$ cat config.mk
export PLATFORM = asap7
export DESIGN_NAME = serial_word_arbiter_flat
export DESIGN_NICKNAME = d
export VERILOG_FILES = /design/src/rtl/serial_word_arbiter_pkg.sv /design/src/rtl/serial_word_arbiter_if.sv /design/src/rtl/serial_word_arbiter_rr_pick.sv /design/src/rtl/serial_word_arbiter.sv /design/src/flat_wrapper.sv
export SDC_FILE = /design/constraint.sdc
export NUM_CORES = 1
export LEC_CHECK = 0
export BUFFER_PORTS_ARGS = -buffer_cell BUFx2_ASAP7_75t_R
export CELL_PAD_IN_SITES_DETAIL_PLACEMENT = 1
export CELL_PAD_IN_SITES_GLOBAL_PLACEMENT = 1
export CORE_ASPECT_RATIO = 1.75
export CORE_MARGIN = 0.5
export CORE_UTILIZATION = 35
export CORNER = TC
export CTS_CLUSTER_SIZE = 8
export DETAILED_ROUTE_END_ITERATION = 6
export HOLD_SLACK_MARGIN = 15.0
export PLACE_DENSITY_LB_ADDON = 0.3
export RECOVER_POWER = 50
export SLEW_MARGIN = 20
export SYNTH_ARGS = -nofsm -noshare
export SYNTH_HDL_FRONTEND = slang
export SYNTH_SLANG_ARGS = --single-unit
$ cat constraint.sdc
# times in ps, capacitances in fF
create_clock -name clk -period 280 [get_ports clk]
set_input_delay 56 -clock clk [delete_from_list [all_inputs] [get_ports clk]]
set_output_delay 56 -clock clk [all_outputs]
set_load 10 [all_outputs]
$ cat src/rtl/serial_word_arbiter_pkg.sv
// Shared types for the serial word arbiter: FSM states and link field widths.
// Optional timeout supervision is enabled with SER_ARB_TIMEOUT_EN.
package ser_arb_pkg;

    localparam int ADDR_W = 3;
    localparam int DATA_W = 16;

    typedef enum logic [2:0] {
        IDLE,
        LOAD,
        WAIT_START,
        WAIT_DONE,
        ACKN
    } state_t;

endpackage

$ cat src/rtl/serial_word_arbiter_if.sv
// Requester/serializer bundle around the serial word arbiter.
// Optional timeout supervision is enabled with SER_ARB_TIMEOUT_EN.
interface serial_word_arbiter_if #(
    parameter int N_REQ = 4
);
    import ser_arb_pkg::*;

    localparam int ID_W = $clog2(N_REQ);

    logic [N_REQ-1:0]        req;
    logic [ADDR_W*N_REQ-1:0] req_addr;
    logic [DATA_W*N_REQ-1:0] req_data;
    logic [N_REQ-1:0]        ack;
    logic [ADDR_W-1:0]       ser_addr;
    logic [DATA_W-1:0]       ser_data;
    logic                    ser_ena;
    logic                    ser_busy;
    logic [ID_W-1:0]         grant_id;
    logic                    active;
    logic                    err;

    modport master (
        output req, req_addr, req_data, ser_busy,
        input  ack, ser_addr, ser_data, ser_ena, grant_id, active, err
    );

    modport slave (
        input  req, req_addr, req_data, ser_busy,
        output ack, ser_addr, ser_data, ser_ena, grant_id, active, err
    );

endinterface

$ cat src/rtl/serial_word_arbiter_rr_pick.sv
// Combinational round-robin select: first set request at or after ptr.
// Used by serial_word_arbiter (SER_ARB_TIMEOUT_EN has no effect here).
module rr_pick #(
    parameter int N_REQ = 4,
    parameter int ID_W  = 2
) (
    input  logic [N_REQ-1:0] req,
    input  logic [ID_W-1:0]  ptr,
    output logic             valid,
    output logic [ID_W-1:0]  idx
);

    assign valid = |req;

    // Scan from farthest to nearest so the nearest hit wins.
    always_comb begin
        idx = '0;
        for (int k = N_REQ - 1; k >= 0; k--) begin
            if (req[ID_W'((int'(ptr) + k) % N_REQ)]) begin
                idx = ID_W'((int'(ptr) + k) % N_REQ);
            end
        end
    end

endmodule

$ cat src/rtl/serial_word_arbiter.sv
// Round-robin arbiter sharing one serial word link among N_REQ requesters.
// Define SER_ARB_TIMEOUT_EN to add start/done timeouts with a sticky err flag.
module serial_word_arbiter
    import ser_arb_pkg::*;
#(
    parameter int N_REQ    = 4
`ifdef SER_ARB_TIMEOUT_EN
    ,
    parameter int START_TO = 4,
    parameter int DONE_TO  = 31
`endif
) (
    input logic                 clk,
    input logic                 rst,
    serial_word_arbiter_if.slave bus
);

    localparam int ID_W = $clog2(N_REQ);

    state_t              state, state_n;
    logic [ID_W-1:0]     ptr, ptr_n;
    logic [ID_W-1:0]     gid, gid_n;
    logic [ADDR_W-1:0]   addr_q, addr_n;
    logic [DATA_W-1:0]   data_q, data_n;
    logic                act, act_n;
    logic                pick_valid;
    logic [ID_W-1:0]     pick_idx;
    logic [ID_W-1:0]     gid_inc;

`ifdef SER_ARB_TIMEOUT_EN
    localparam int CNT_W = $clog2(DONE_TO + 1);
    logic [CNT_W-1:0]    cnt, cnt_n;
    logic                err_q, err_n;
`endif

    rr_pick #(
        .N_REQ (N_REQ),
        .ID_W  (ID_W)
    ) u_pick (
        .req   (bus.req),
        .ptr   (ptr),
        .valid (pick_valid),
        .idx   (pick_idx)
    );

    assign gid_inc = (gid == ID_W'(N_REQ - 1)) ? '0 : gid + 1'b1;

    always_comb begin
        state_n = state;
        ptr_n   = ptr;
        gid_n   = gid;
        addr_n  = addr_q;
        data_n  = data_q;
        act_n   = act;
`ifdef SER_ARB_TIMEOUT_EN
        cnt_n   = cnt;
        err_n   = err_q;
`endif
        unique case (state)
            IDLE: begin
                if (pick_valid && !bus.ser_busy) begin
                    gid_n   = pick_idx;
                    addr_n  = bus.req_addr[pick_idx*ADDR_W +: ADDR_W];
                    data_n  = bus.req_data[pick_idx*DATA_W +: DATA_W];
                    act_n   = 1'b1;
                    state_n = LOAD;
                end
            end
            LOAD: begin
                state_n = WAIT_START;
`ifdef SER_ARB_TIMEOUT_EN
                cnt_n   = '0;
`endif
            end
            WAIT_START: begin
                if (bus.ser_busy) begin
                    state_n = WAIT_DONE;
`ifdef SER_ARB_TIMEOUT_EN
                    cnt_n   = '0;
                end else if (cnt == CNT_W'(START_TO - 1)) begin
                    err_n   = 1'b1;
                    act_n   = 1'b0;
                    ptr_n   = gid_inc;
                    state_n = IDLE;
                end else begin
                    cnt_n   = cnt + 1'b1;
`endif
                end
            end
            WAIT_DONE: begin
                if (!bus.ser_busy) begin
                    state_n = ACKN;
`ifdef SER_ARB_TIMEOUT_EN
                end else if (cnt == CNT_W'(DONE_TO - 1)) begin
                    err_n   = 1'b1;
                    act_n   = 1'b0;
                    ptr_n   = gid_inc;
                    state_n = IDLE;
                end else begin
                    cnt_n   = cnt + 1'b1;
`endif
                end
            end
            ACKN: begin
                ptr_n   = gid_inc;
                act_n   = 1'b0;
                state_n = IDLE;
            end
            default: state_n = IDLE;
        endcase
    end

    always_ff @(posedge clk) begin
        if (rst) begin
            state  <= IDLE;
            ptr    <= '0;
            gid    <= '0;
            addr_q <= '0;
            data_q <= '0;
            act    <= 1'b0;
`ifdef SER_ARB_TIMEOUT_EN
            cnt    <= '0;
            err_q  <= 1'b0;
`endif
        end else begin
            state  <= state_n;
            ptr    <= ptr_n;
            gid    <= gid_n;
            addr_q <= addr_n;
            data_q <= data_n;
            act    <= act_n;
`ifdef SER_ARB_TIMEOUT_EN
            cnt    <= cnt_n;
            err_q  <= err_n;
`endif
        end
    end

    assign bus.ser_ena  = (state == LOAD);
    assign bus.ack      = {N_REQ{state == ACKN}} & (N_REQ'(1) << gid);
    assign bus.ser_addr = addr_q;
    assign bus.ser_data = data_q;
    assign bus.grant_id = gid;
    assign bus.active   = act;
`ifdef SER_ARB_TIMEOUT_EN
    assign bus.err      = err_q;
`else
    assign bus.err      = 1'b0;
`endif

endmodule

$ cat src/flat_wrapper.sv
// flat-port wrapper written by rule: the top's interface ports become plain ports
module serial_word_arbiter_flat import ser_arb_pkg::*;
#(
    parameter int N_REQ    = 4

)
  (clk, rst, bus_req, bus_req_addr, bus_req_data, bus_ser_busy, bus_ack, bus_ser_addr, bus_ser_data, bus_ser_ena, bus_grant_id, bus_active, bus_err);
  serial_word_arbiter_if #(.N_REQ(N_REQ)) bus_i ();
  input logic clk;
  input logic rst;
  input wire logic [$bits(bus_i.req)-1:0] bus_req;
  input wire logic [$bits(bus_i.req_addr)-1:0] bus_req_addr;
  input wire logic [$bits(bus_i.req_data)-1:0] bus_req_data;
  input wire logic [$bits(bus_i.ser_busy)-1:0] bus_ser_busy;
  output wire logic [$bits(bus_i.ack)-1:0] bus_ack;
  output wire logic [$bits(bus_i.ser_addr)-1:0] bus_ser_addr;
  output wire logic [$bits(bus_i.ser_data)-1:0] bus_ser_data;
  output wire logic [$bits(bus_i.ser_ena)-1:0] bus_ser_ena;
  output wire logic [$bits(bus_i.grant_id)-1:0] bus_grant_id;
  output wire logic [$bits(bus_i.active)-1:0] bus_active;
  output wire logic [$bits(bus_i.err)-1:0] bus_err;
  assign bus_i.req = bus_req;
  assign bus_i.req_addr = bus_req_addr;
  assign bus_i.req_data = bus_req_data;
  assign bus_i.ser_busy = bus_ser_busy;
  assign bus_ack = bus_i.ack;
  assign bus_ser_addr = bus_i.ser_addr;
  assign bus_ser_data = bus_i.ser_data;
  assign bus_ser_ena = bus_i.ser_ena;
  assign bus_grant_id = bus_i.grant_id;
  assign bus_active = bus_i.active;
  assign bus_err = bus_i.err;
  serial_word_arbiter #(.N_REQ(N_REQ)) u_core (.clk(clk), .rst(rst), .bus(bus_i));
endmodule
==> key figures, run 1 <==
GRT
  • Total grt overflow: 0
  • Grt peak-use layer: M3
  • Grt M3 use: 25.2%
  • Number of global-route vias before repair: 3,099
  • M2 usage: 18.0%
  • Largest net degree at the start of global routing: 25
  • M4 Use GR: 2.44%
  • First-pass GRT wire length: 1360 um
  • Total GRT Usage: 10.3%

Timing
  • Achievable Freq: 3450 MHz
  • Worst Max-Slew Pin Slew: 86.5 ps
  • Crit share post-route: 104%
  • Unrepaired setup endpoints after global routing: true
  • Layout Skew: 3.05 ps
  • Setup TNS: -26.5 ps
  • Final Hold Viols: 0
  • Max_slew headroom: 73.0%
  • Slew Viols, Final: 0
  • # setup viols final: 4
  • Worst Slack Setup Final: -10.2 ps
  • Crit path time final: 290 ps

Cells and area
  • Nets: 447
  • Register area: 7.89 um2
  • Area Overhead vs Synth: 41.3%
  • Area of the multi-input gates: 18.2 um2
  • Fillers: 620
  • Share of cells above drive strength 1: 59.2%
  • Antenna diodes: 0

Flow run
  • Max cap viols: 0

Synthesis
  • Distinct cells, synth: 28
  • Most common cell in the netlist: OA211x2
  • Post-synthesis register bit count: 27
  • Dominant cells by area after synthesis: DFFHQNx1 27%, OA211x2 18%, AO21x1 12%
  • YS warnings: 1
  • Synth top area share: 26.8%
  • Mapped cell area: 29.4 um2
  • Cell taking the most area after synthesis: DFFHQNx1
  • Syn_area_per_cell: 0.119 um2
  • Cells after Synth: 246
  • Main synth FF type: DFFHQNx1
  • Ys async rst share: 0%
  • Seq/Total Area, Yosys: 26.8%
  • Mapped Nets: 329
  • Top cells by count, synth: 46 x OA211x2, 41 x AO21x1, 34 x INVx1

Route
  • Drt pass-1 iters: 2
  • # DRC: 0
  • WL/cell: 1.89 um
  • Final WL: 854 um
  • Total number of vias: 2,909
  • Initial detailed-routing violation count: 68
  • Routed Antenna Nets: 0
  • Vias/cell: 6.45

Setup path
  • Crit path DAT: 234 ps
  • Flop-to-flop setup slack: 6 ps
  • Crit path required time: 224 ps
  • Crit-path leading delay family: simple AND/OR/NAND/NOR gates
  • CP Class: reg -> out
  • CP Capture Type: output pin
  • Worst path bufs/invs: 2
  • CP Max Fanout: 4
  • Crit-path slowest cell: DFFHQNx1
  • CP Cell Sequence: NAND2x1, OR3x1, BUFx3, NOR2x1, BUFx6f
  • Max incr delay on CP: 63 ps
  • Startpoint Class: flop

Clocking
  • Clk sink count: 27
  • Worst-skew pair later-pin latency: 55 ps
  • Clk root buf: BUFx4
  • Clk buf depth: 2
  • CTS tree: done
  • Htree depth: 1
  • Clk slew on worst S/H paths: 28 ps
  • Total CTS buffers: 3
  • Hold_buf cts: 0

Hold path
  • HP Class: in -> reg

Die
  • Die H: 13.1 um
  • Die W: 7.92 um
  • Core box area: 81.5 um2
  • Site Rows: 44
  • I/O pins: 111
  • Starting Density: 36.0%
  • DIE AREA: 104 um2

Placement
  • RePlAce Congestion: 0.535
  • DPL Wire Length: 682 um
  • Pre-CTS setup slack: -0.0680 ps
  • Port buffer count: 109

Power
  • PwrDens: 8370 nW/um2
  • Maximum VDD drop: 2.24 mV
  • Leakage power total: 0.0386 uW

Outcome
  • Status: finished with violations
  • Failing checks: negative setup slack
sequential cells by signal, summed over array words and instances (netlist names):
name                 count
u_core.bus.active        1
u_core.bus.grant_id      2
u_core.bus.ser_addr      3
u_core.ptr               2
u_core.state             3
u_core.bus.ser_data     16
where the power goes:
group | total [uW] | switching, uW | internal, uW
combinational | 152 | 83.7 | 68.6
sequential | 137 | 7.98 | 129
clock | 58.2 | 35.1 | 23.2
worst reg2reg max path, stage by stage, from the launching register on:
cell and delay, ps:
DFFHQNx1 88, OAI21x1 22, AO221x1 38, OA21x2 26, BUFx3 29, AO21x1 26, AO222x2 43
through the flow:
step,utilization [%],total power (uW),area (um2),instances,hold WS (ps)
after floorplan,-,247,29.4,246,56.9
after global placement,49.1,290,40.0,439,61.1
after detailed placement,49.1,291,40.0,439,60.1
after CTS,50.5,347,41.2,449,41.1
after global routing,50.9,356,41.5,451,41.4
final,50.9,347,41.5,451,41.8
placed cells by master, fill, tap and decap left out, types with 3 or more instances in the layout:
cell type / synthesis / routed
INVx1: 34 / 32
NAND2x1: 4 / 4
OR3x1: 4 / 4
OA21x2: 3 / 3
AO222x2: 18 / 18
OAI21x1: 4 / 4
BUFx6f: 2 / 12
BUFx4: 0 / 3
AO21x1: 41 / 41
BUFx3: 3 / 16
DFFHQNx1: 27 / 26
NOR2x1: 25 / 24
OA211x2: 46 / 46
AND3x1: 5 / 5
BUFx2: 14 / 107
kinds of logic after synthesis:
logic type	count (synthesis)	share of synthesized area (%)
flip-flops	27	26.8
AO/OA/AOI/OAI	117	46.8
XOR/XNOR	1	0.546
other	1	0.149
buffers and inverters	55	11.2
AND/OR/NAND/NOR	45	14.4
final timing paths:
path | to | startpoint | depth (start not counted)
setup / recovery | bus_ack[1] | u_core.state[0] | 5
hold / removal | u_core.state[2] | bus_ser_busy | 4
setup reg to reg | u_core.bus.ser_data[2] | u_core.ptr[1] | 6
hold reg to reg | u_core.bus.active | u_core.bus.active | 1
layer usage:
layer  vias up  part of all wire, %  wire length, um
M2        1545                   32              270
M6           0                    0                0
M7           -                    0                0
M5           0                  2.7               23
M3         169                   57              488
M1        1156                    -                -
M4          39                  8.4               72
cell type report:
cell class,instances,area share (%)
Clock buffer,4,0.914
Timing Repair Buffer,134,26.2
Sequential cell,27,19.0
Multi-Input combinational cell,163,43.9
Inverter,34,3.66
Tie cell,1,0.105
Tap cell,88,6.19
timing repair:
action                                  CTS  global route
gates resized for setup                  13             6
endpoints found under the setup margin    5            16
setup buffers                             6             3
pin swaps                                 2             3
(Power assumes the default switching activity.)
==> inputs of run 2 (changes only) <==
==> constraint.sdc (replaced) <==
# times in ps, capacitances in fF
create_clock -name clk -period 280 [get_ports clk]
set_input_delay 56 -clock clk [delete_from_list [all_inputs] [get_ports clk]]
set_output_delay 56 -clock clk [all_outputs]
set_load 0.5 [all_outputs]
==> run 2 against run 1 <==
The flow still finishes with violations (negative setup slack). Setup slack gained 9.5 ps. Clock-buffer cell count is the same. Clock skew grew 0.12 ps. Critical path depth is the same. Largest cell class unchanged.
==> key figures, run 2 (synthesized netlist as in run 1, its figures left out) <==
Route
  • Routed Antenna Nets: 0 (unchanged)
  • M4 wire len: 68 um (-5.6%)
  • # DRC: 0 (unchanged)
  • Vias/cell: 6.37 (-1.3%)
  • Initial detailed-routing violation count: 52 (-24%)
  • Total number of vias: 2,852 (-2.0%)
  • M2 wire length: 271 um (+0.37%)
  • M3 routed WL: 481 um (-1.4%)
  • Drt pass-1 iters: 4 (+2)
  • WL/cell: 1.89 um (-0.39%)
  • Final WL: 845 um (-1.1%)

Setup path
  • Max incr delay on CP: 67 ps (+5 ps)
  • Worst-case reg-to-reg path depth: 5 (-1)
  • Crit-path slowest cell: DFFHQNx1
  • Crit path required time: 224 ps (about the same)
  • Startpoint Class: flop
  • CP Cell Sequence: NAND2x2, OR3x1, BUFx3, NOR2x1, BUFx3
  • CP Class: reg -> out
  • Flop-to-flop setup slack: 12 ps (+6 ps)
  • CP Capture Type: output pin
  • CP Max Fanout: 4 (unchanged)
  • Most common cell on crit path: BUFx3
  • Crit path DAT: 225 ps (-10 ps)

Cells and area
  • Share of cells above drive strength 1: 59.4% (+0.22 points)
  • Most common cell after layout, fill and taps aside: BUFx2
  • Cell area after layout: 40.9 um2 (-1.5%)
  • Non-filler cells in the finished layout: 448 (-0.67%)
  • Most frequent cells in the layout: 109 x BUFx2, 46 x OA211x2, 41 x AO21x1, 33 x INVx1, 25 x NOR2x1
  • Nets: 444 (-0.67%)
  • Area Overhead vs Synth: 39.2%
  • Utilization after layout: 50.2% (-0.75 points)
  • Max reg flops: 16 (unchanged)
  • Antenna diodes: 0 (unchanged)
  • Fillers: 625 (+0.81%)

Timing
  • Worst Max-Slew Pin Slew: 85.3 ps (-1.20 ps)
  • Crit path time final: 281 ps (-9.52 ps)
  • Crit share post-route: 100% (-3.4 points)
  • Layout Skew: 3.16 ps (+0.117 ps)
  • WHS: 40.7 ps (-1.03 ps)
  • Achievable Freq: 3560 MHz (+3.4%)
  • # setup viols final: 2 (-2)
  • Worst Slack Setup Final: -0.663 ps (+9.52 ps)
  • Max_slew headroom: 73.3% (+0.38 points)
  • Final Hold Viols: 0 (unchanged)
  • Slew Viols, Final: 0 (unchanged)
  • Unrepaired setup endpoints after global routing: true

Die
  • Die H: 13.1 um (unchanged)
  • Die W: 7.92 um (unchanged)
  • Starting Density: 36.0% (unchanged)
  • Site Rows: 44 (unchanged)
  • Core box area: 81.5 um2 (unchanged)
  • I/O pins: 111 (unchanged)
  • DIE AREA: 104 um2 (unchanged)

Placement
  • Placed cells: 438 (-0.23%)
  • Post-DP Area: 39.8 um2 (-0.36%)
  • RePlAce Congestion: 0.531 (-0.69%)
  • DPL Wire Length: 690 um (+1.2%)
  • Port buffer count: 109 (unchanged)

Clocking
  • Htree depth: 1 (unchanged)
  • Clk sink count: 27 (unchanged)
  • Clk buf depth: 2 (unchanged)
  • Clk slew on worst S/H paths: 29 ps (about the same)
  • Worst-skew pair later-pin latency: 55 ps (about the same)
  • Total CTS buffers: 3 (unchanged)
  • Clk root buf: BUFx4
  • CTS tree: done
  • Hold_buf cts: 0 (unchanged)

GRT
  • Total GRT Usage: 10.0% (-0.22 points)
  • Number of global-route vias before repair: 2,962 (-4.4%)
  • Largest net degree at the start of global routing: 25 (unchanged)
  • First-pass GRT wire length: 1320 um (-2.4%)
  • Total grt overflow: 0 (unchanged)

Flow run
  • Max cap viols: 0 (unchanged)

Power
  • PwrDens: 7580 nW/um2 (-9.5%)
  • Leakage power total: 0.0370 uW (-4.2%)
  • Maximum VDD drop: 1.96 mV (-12%)

Hold path
  • HP Class: in -> reg
  • WHS Path Cells: 4 (unchanged)

Outcome
  • Failing checks: negative setup slack
  • Status: finished with violations
==> run 2: cell count changes in the layout (fill, tap and decap cells not counted) <==
cell	delta
BUFx2	+2
NOR2x2	-1
BUFx3	+1
DFFHQNx2	+3
DFFHQNx1	-3
BUFx6f	-6
NAND2x2	+1
NOR2x1	+1
INVx1	+1
NAND2x1	-1
INVx2	-1
==> run 2: metal layers <==
metal  GRT usage [%]  vias up  part of all wire (%)
M7                 0        -                     0
M6                 0        0                     0
M5              2.35        0                   2.7
M4              2.19       39                   8.0
M3              24.4      160                    57
M2              18.3     1503                    32
M1                 -     1150                     -
==> run 2: final timing paths <==
kind / start / end
worst max-delay path: u_core.state[0] / bus_ack[1]
worst min-delay path: bus_ser_busy / u_core.state[2]
worst max register to register: u_core.ptr[0] / u_core.bus.ser_data[3]
worst min register to register: u_core.bus.active / u_core.bus.active
==> run 2: report_power, final <==
| part | switching [uW] | leakage (uW) | internal (uW) |
|---|---|---|---|
| Clock | 34.7 | 0.000426 | 23.2 |
| Sequential | 8.17 | 0.00624 | 129 |
| Combinational | 48.4 | 0.0303 | 66.5 |
==> run 2: repair_timing <==
action                     4_1_cts  5_1_grt
setup buffers                    5        1
resized for setup                2        6
pin swaps                        1        2
setup endpoints to repair        4        8
==> run 2: cell type report <==
class	count	area, um2	share of cell area (%)
sequential	27	7.93	19.4
tie	1	0.0437	0.107
inverter	34	1.50	3.67
tap	88	2.57	6.28
timing repair buffer	131	10.2	25.0
multi-input combinational	163	18.2	44.6
clock buffer	4	0.379	0.928
==> run 2: metrics by stage <==
step | setup TNS (ps) | setup slack, ps | power, uW
final | -1.30 | -0.663 | 310
after CTS | 0 | 3.77 | 310
after detailed placement | 0 | 2.14 | 255
after global routing | -12.5 | -6.65 | 318
after global placement | 0 | 5.34 | 254
after floorplan | 0 | 20.5 | 212
==> run 2: critical path: cells and delay by family (launching register included) <==
kind | cells | cell delay, ps
buffers and inverters | 2 | 39
and+or+nand+nor | 3 | 62
DFF | 1 | 67
==> inputs of run 3 (changes only) <==
--- a/config.mk
+++ b/config.mk
@@ -10,7 +10,7 @@
 export CELL_PAD_IN_SITES_GLOBAL_PLACEMENT = 1
 export CORE_ASPECT_RATIO = 1.75
 export CORE_MARGIN = 0.5
-export CORE_UTILIZATION = 35
+export CORE_UTILIZATION = 33
 export CORNER = TC
 export CTS_CLUSTER_SIZE = 8
 export DETAILED_ROUTE_END_ITERATION = 6
@@ -20,4 +20,6 @@
 export SLEW_MARGIN = 20
 export SYNTH_ARGS = -nofsm -noshare
 export SYNTH_HDL_FRONTEND = slang
+export SYNTH_HIERARCHICAL = 1
+export SYNTH_MINIMUM_KEEP_SIZE = 0
 export SYNTH_SLANG_ARGS = --single-unit
==> constraint.sdc (replaced) <==
# times in ps, capacitances in fF
create_clock -name clk -period 250 [get_ports clk]
set_input_delay 50 -clock clk [delete_from_list [all_inputs] [get_ports clk]]
set_output_delay 50 -clock clk [all_outputs]
set_load 0.5 [all_outputs]
==> run 3 against run 2 <==
The flow still finishes with violations (negative setup slack). First-iteration DRC count shrank 65%. Area after synthesis grew 8.4%. Critical path depth up 3. Sequential share of layout area decreased by 1.7 points. Clock power rose by 14%. Die area is 13% higher. Final cell count shrank 0.22%. Synthesized cell count is 4.5% lower. Sequential power grew 13%. Critical path type is now reg -> reg. Highest routed layer unchanged.
==> key figures, run 3 <==
Clocking
  • Clk sink count: 27 (unchanged)
  • Htree depth: 1 (unchanged)
  • Clk root buf: BUFx4
  • Worst-skew pair later-pin latency: 55 ps (about the same)
  • Clk slew on worst S/H paths: 30 ps (about the same)
  • Total CTS buffers: 3 (unchanged)
  • CTS tree: done
  • Clk buf depth: 2 (unchanged)

Die
  • Die H: 14.0 um (+6.7%)
  • I/O pins: 111 (unchanged)
  • Core box area: 93.2 um2 (+14%)
  • Die W: 8.42 um (+6.3%)
  • Site Rows: 47 (+6.8%)
  • DIE AREA: 118 um2 (+13%)
  • Starting Density: 34.2% (-1.9 points)

Timing
  • # setup viols final: 24 (+22)
  • Crit path time final: 278 ps
  • Max_slew headroom: 73.4% (about the same)
  • Unrepaired setup endpoints after global routing: true
  • Slew Viols, Final: 0 (unchanged)
  • Layout Skew: 2.70 ps (-0.465 ps)
  • Setup TNS: -442 ps (-440 ps)
  • Achievable Freq: 3590 MHz
  • Worst Max-Slew Pin Slew: 85.3 ps (-0.0531 ps)
  • Final Hold Viols: 0 (unchanged)
  • Worst Slack Setup Final: -28.5 ps (-27.8 ps)
  • Crit share post-route: 111%

Cells and area
  • Utilization after layout: 47.8% (-2.4 points)
  • Cell area after layout: 44.6 um2 (+9.0%)
  • Area Overhead vs Synth: 40.0%
  • Most frequent cells in the layout: 110 x BUFx2, 38 x AO211x2, 33 x AND2x2, 29 x INVx1, 26 x DFFHQNx1
  • Antenna diodes: 0 (unchanged)
  • Most common cell after layout, fill and taps aside: BUFx2
  • Nets: 437 (-1.6%)
  • Non-filler cells in the finished layout: 447 (-0.22%)
  • Share of cells above drive strength 1: 69.4% (+10 points)
  • Max reg flops: 16 (unchanged)

Flow run
  • Max cap viols: 0 (unchanged)

Route
  • # DRC: 0 (unchanged)
  • Total number of vias: 2,564 (-10%)
  • WL/cell: 1.85 um (-2.1%)
  • Drt pass-1 iters: 3 (-1)
  • Routed Antenna Nets: 0 (unchanged)
  • Final WL: 825 um (-2.4%)
  • Initial detailed-routing violation count: 18 (-65%)
  • Vias/cell: 5.74 (-9.9%)

Placement
  • RePlAce Congestion: 0.531 (about the same)
  • Placed cells: 430 (-1.8%)
  • Port buffer count: 109 (unchanged)
  • DPL Wire Length: 649 um (-5.9%)
  • Post-DP Area: 42.5 um2 (+6.6%)

Power
  • Switching pwr: 107 uW (+17%)
  • Combinational power share: 38.7% (+1.6 points)
  • Leakage power total: 0.0394 uW (+6.5%)
  • Design Power: 360 uW (+16%)
  • Reg power frac: 43.0% (-1.2 points)
  • Internal Power: 253 uW (+16%)
  • Maximum VDD drop: 2.52 mV (+29%)
  • PwrDens: 8080 nW/um2 (+6.6%)
  • Clock Power Share: 18.3% (-0.4 points)
  • Switching Fraction: 29.7% (+0.23 points)

GRT
  • Largest net degree at the start of global routing: 39 (+56%)
  • Total grt overflow: 0 (unchanged)
  • Total GRT Usage: 8.77% (-1.3 points)
  • First-pass GRT wire length: 1260 um (-5.1%)
  • Number of global-route vias before repair: 2,847 (-3.9%)

Synthesis
  • Cell taking the most area after synthesis: AO211x2
  • Post-synthesis register bit count: 27 (unchanged)
  • Top cells by count, synth: 39 x AND2x2, 38 x AO211x2, 32 x INVx1
  • Syn_area_per_cell: 0.135 um2 (+13%)
  • Dominant cells by area after synthesis: AO211x2 28%, DFFHQNx1 25%, AND2x2 11%
  • Ys async rst share: 0% (unchanged)
  • Synth top area share: 27.9% (+1.0 points)
  • Distinct cells, synth: 30 (+7.1%)
  • YS warnings: 34 (+33)
  • Cells after Synth: 235 (-4.5%)
  • Seq/Total Area, Yosys: 24.7% (-2.1 points)
  • Most common cell in the netlist: AND2x2
  • Mapped Nets: 318 (-3.3%)
  • Main synth FF type: DFFHQNx1
  • Mapped cell area: 31.8 um2 (+8.4%)

Setup path
  • Startpoint Class: flop
  • CP Class: reg -> reg
  • CP Cell Sequence: INVx2, AO21x1, AOI21x1, OA22x2, BUFx24, AND2x2, AO211x2, AO32x2
  • CP Capture Type: flop
  • Crit path DAT: 333 ps (+108 ps)
  • CP Max Fanout: 38 (+34)
  • Max incr delay on CP: 57 ps (-10 ps)
  • Crit path required time: 304 ps (+80 ps)
  • Crit-path leading delay family: compound AO/OA/AOI/OAI gates
  • Crit-path slowest cell: DFFHQNx1
  • Worst path bufs/invs: 2 (unchanged)

Outcome
  • Status: finished with violations
  • Failing checks: negative setup slack

Hold path
  • HP Class: in -> reg
run 3: worst paths after layout:
kind | cells past startpoint | to | slack [ps] | from
max | 8 | u_core/bus.ser_addr[0] | -28 | u_core/ptr[1]
min | 3 | u_core/state[1] | 22 | rst
max reg2reg | 8 | u_core/bus.ser_addr[0] | -28 | u_core/ptr[1]
min reg2reg | 2 | u_core/bus.active | 67 | u_core/bus.active
run 3: final cells by class:
type                            instances  area (um2)
Clock buffer                            4       0.379
Fill cell                             654        48.6
Inverter                               35        1.63
Multi-Input combinational cell        152        20.8
Sequential cell                        27        7.89
Tap cell                               94        2.74
Tie cell                                1      0.0437
Timing Repair Buffer                  134        11.1
run 3: metal layers:
metal / track usage (%) / wire, um / vias up
M1: - / - / 1061
M2: 14.3 / 246 / 1287
M3: 21.5 / 476 / 153
M4: 1.71 / 45 / 63
M5: 4.20 / 57 / 0
M6: 0 / 0 / 0
M7: 0 / 0 / -
run 3: through the flow:
stage                     hold WS, ps  setup WS, ps
after floorplan                  66.7         -9.30
after global placement           67.4         -18.7
after detailed placement         67.9         -21.7
after CTS                        20.6         -18.5
after global routing             21.4         -34.9
final                            21.6         -28.5
run 3: kinds of logic (layout without fill, tap and decap cells):
logic type | after synthesis | after routing | share of synthesized area, %
AOI/OAI and AO/OA | 71 | 71 | 40.5
xor gates and xnor gates | 1 | 1 | 0.504
DFF | 27 | 27 | 24.7
and+or+nand+nor | 80 | 80 | 23.2
other | 1 | 1 | 0.137
buffers and inverters | 55 | 173 | 10.9
run 3: power by group through the flow:
stage / logic [uW] / clock network, uW / registers (uW)
after floorplan: 87.8 / 0 / 159
after detailed placement: 130 / 0 / 160
after global routing: 146 / 70.6 / 156
after global placement: 129 / 0 / 160
after CTS: 136 / 67.0 / 155
final: 139 / 65.9 / 155
run 3: worst reg2reg max path: stages (launching register included):
cell and delay [ps]:
DFFHQNx1 57, INVx2 20, AO21x1 23, AOI21x1 10, OA22x2 33, BUFx24 31
AND2x2 43, AO211x2 23, AO32x2 36
run 3: repair_timing:
item / CTS / global route
hold buffers: 0 / 0
setup buffers: 6 / 6
endpoints found under the setup margin: 24 / 25
pin swaps: 5 / 7
resized for setup: 10 / 8
cloned: 1 / 0
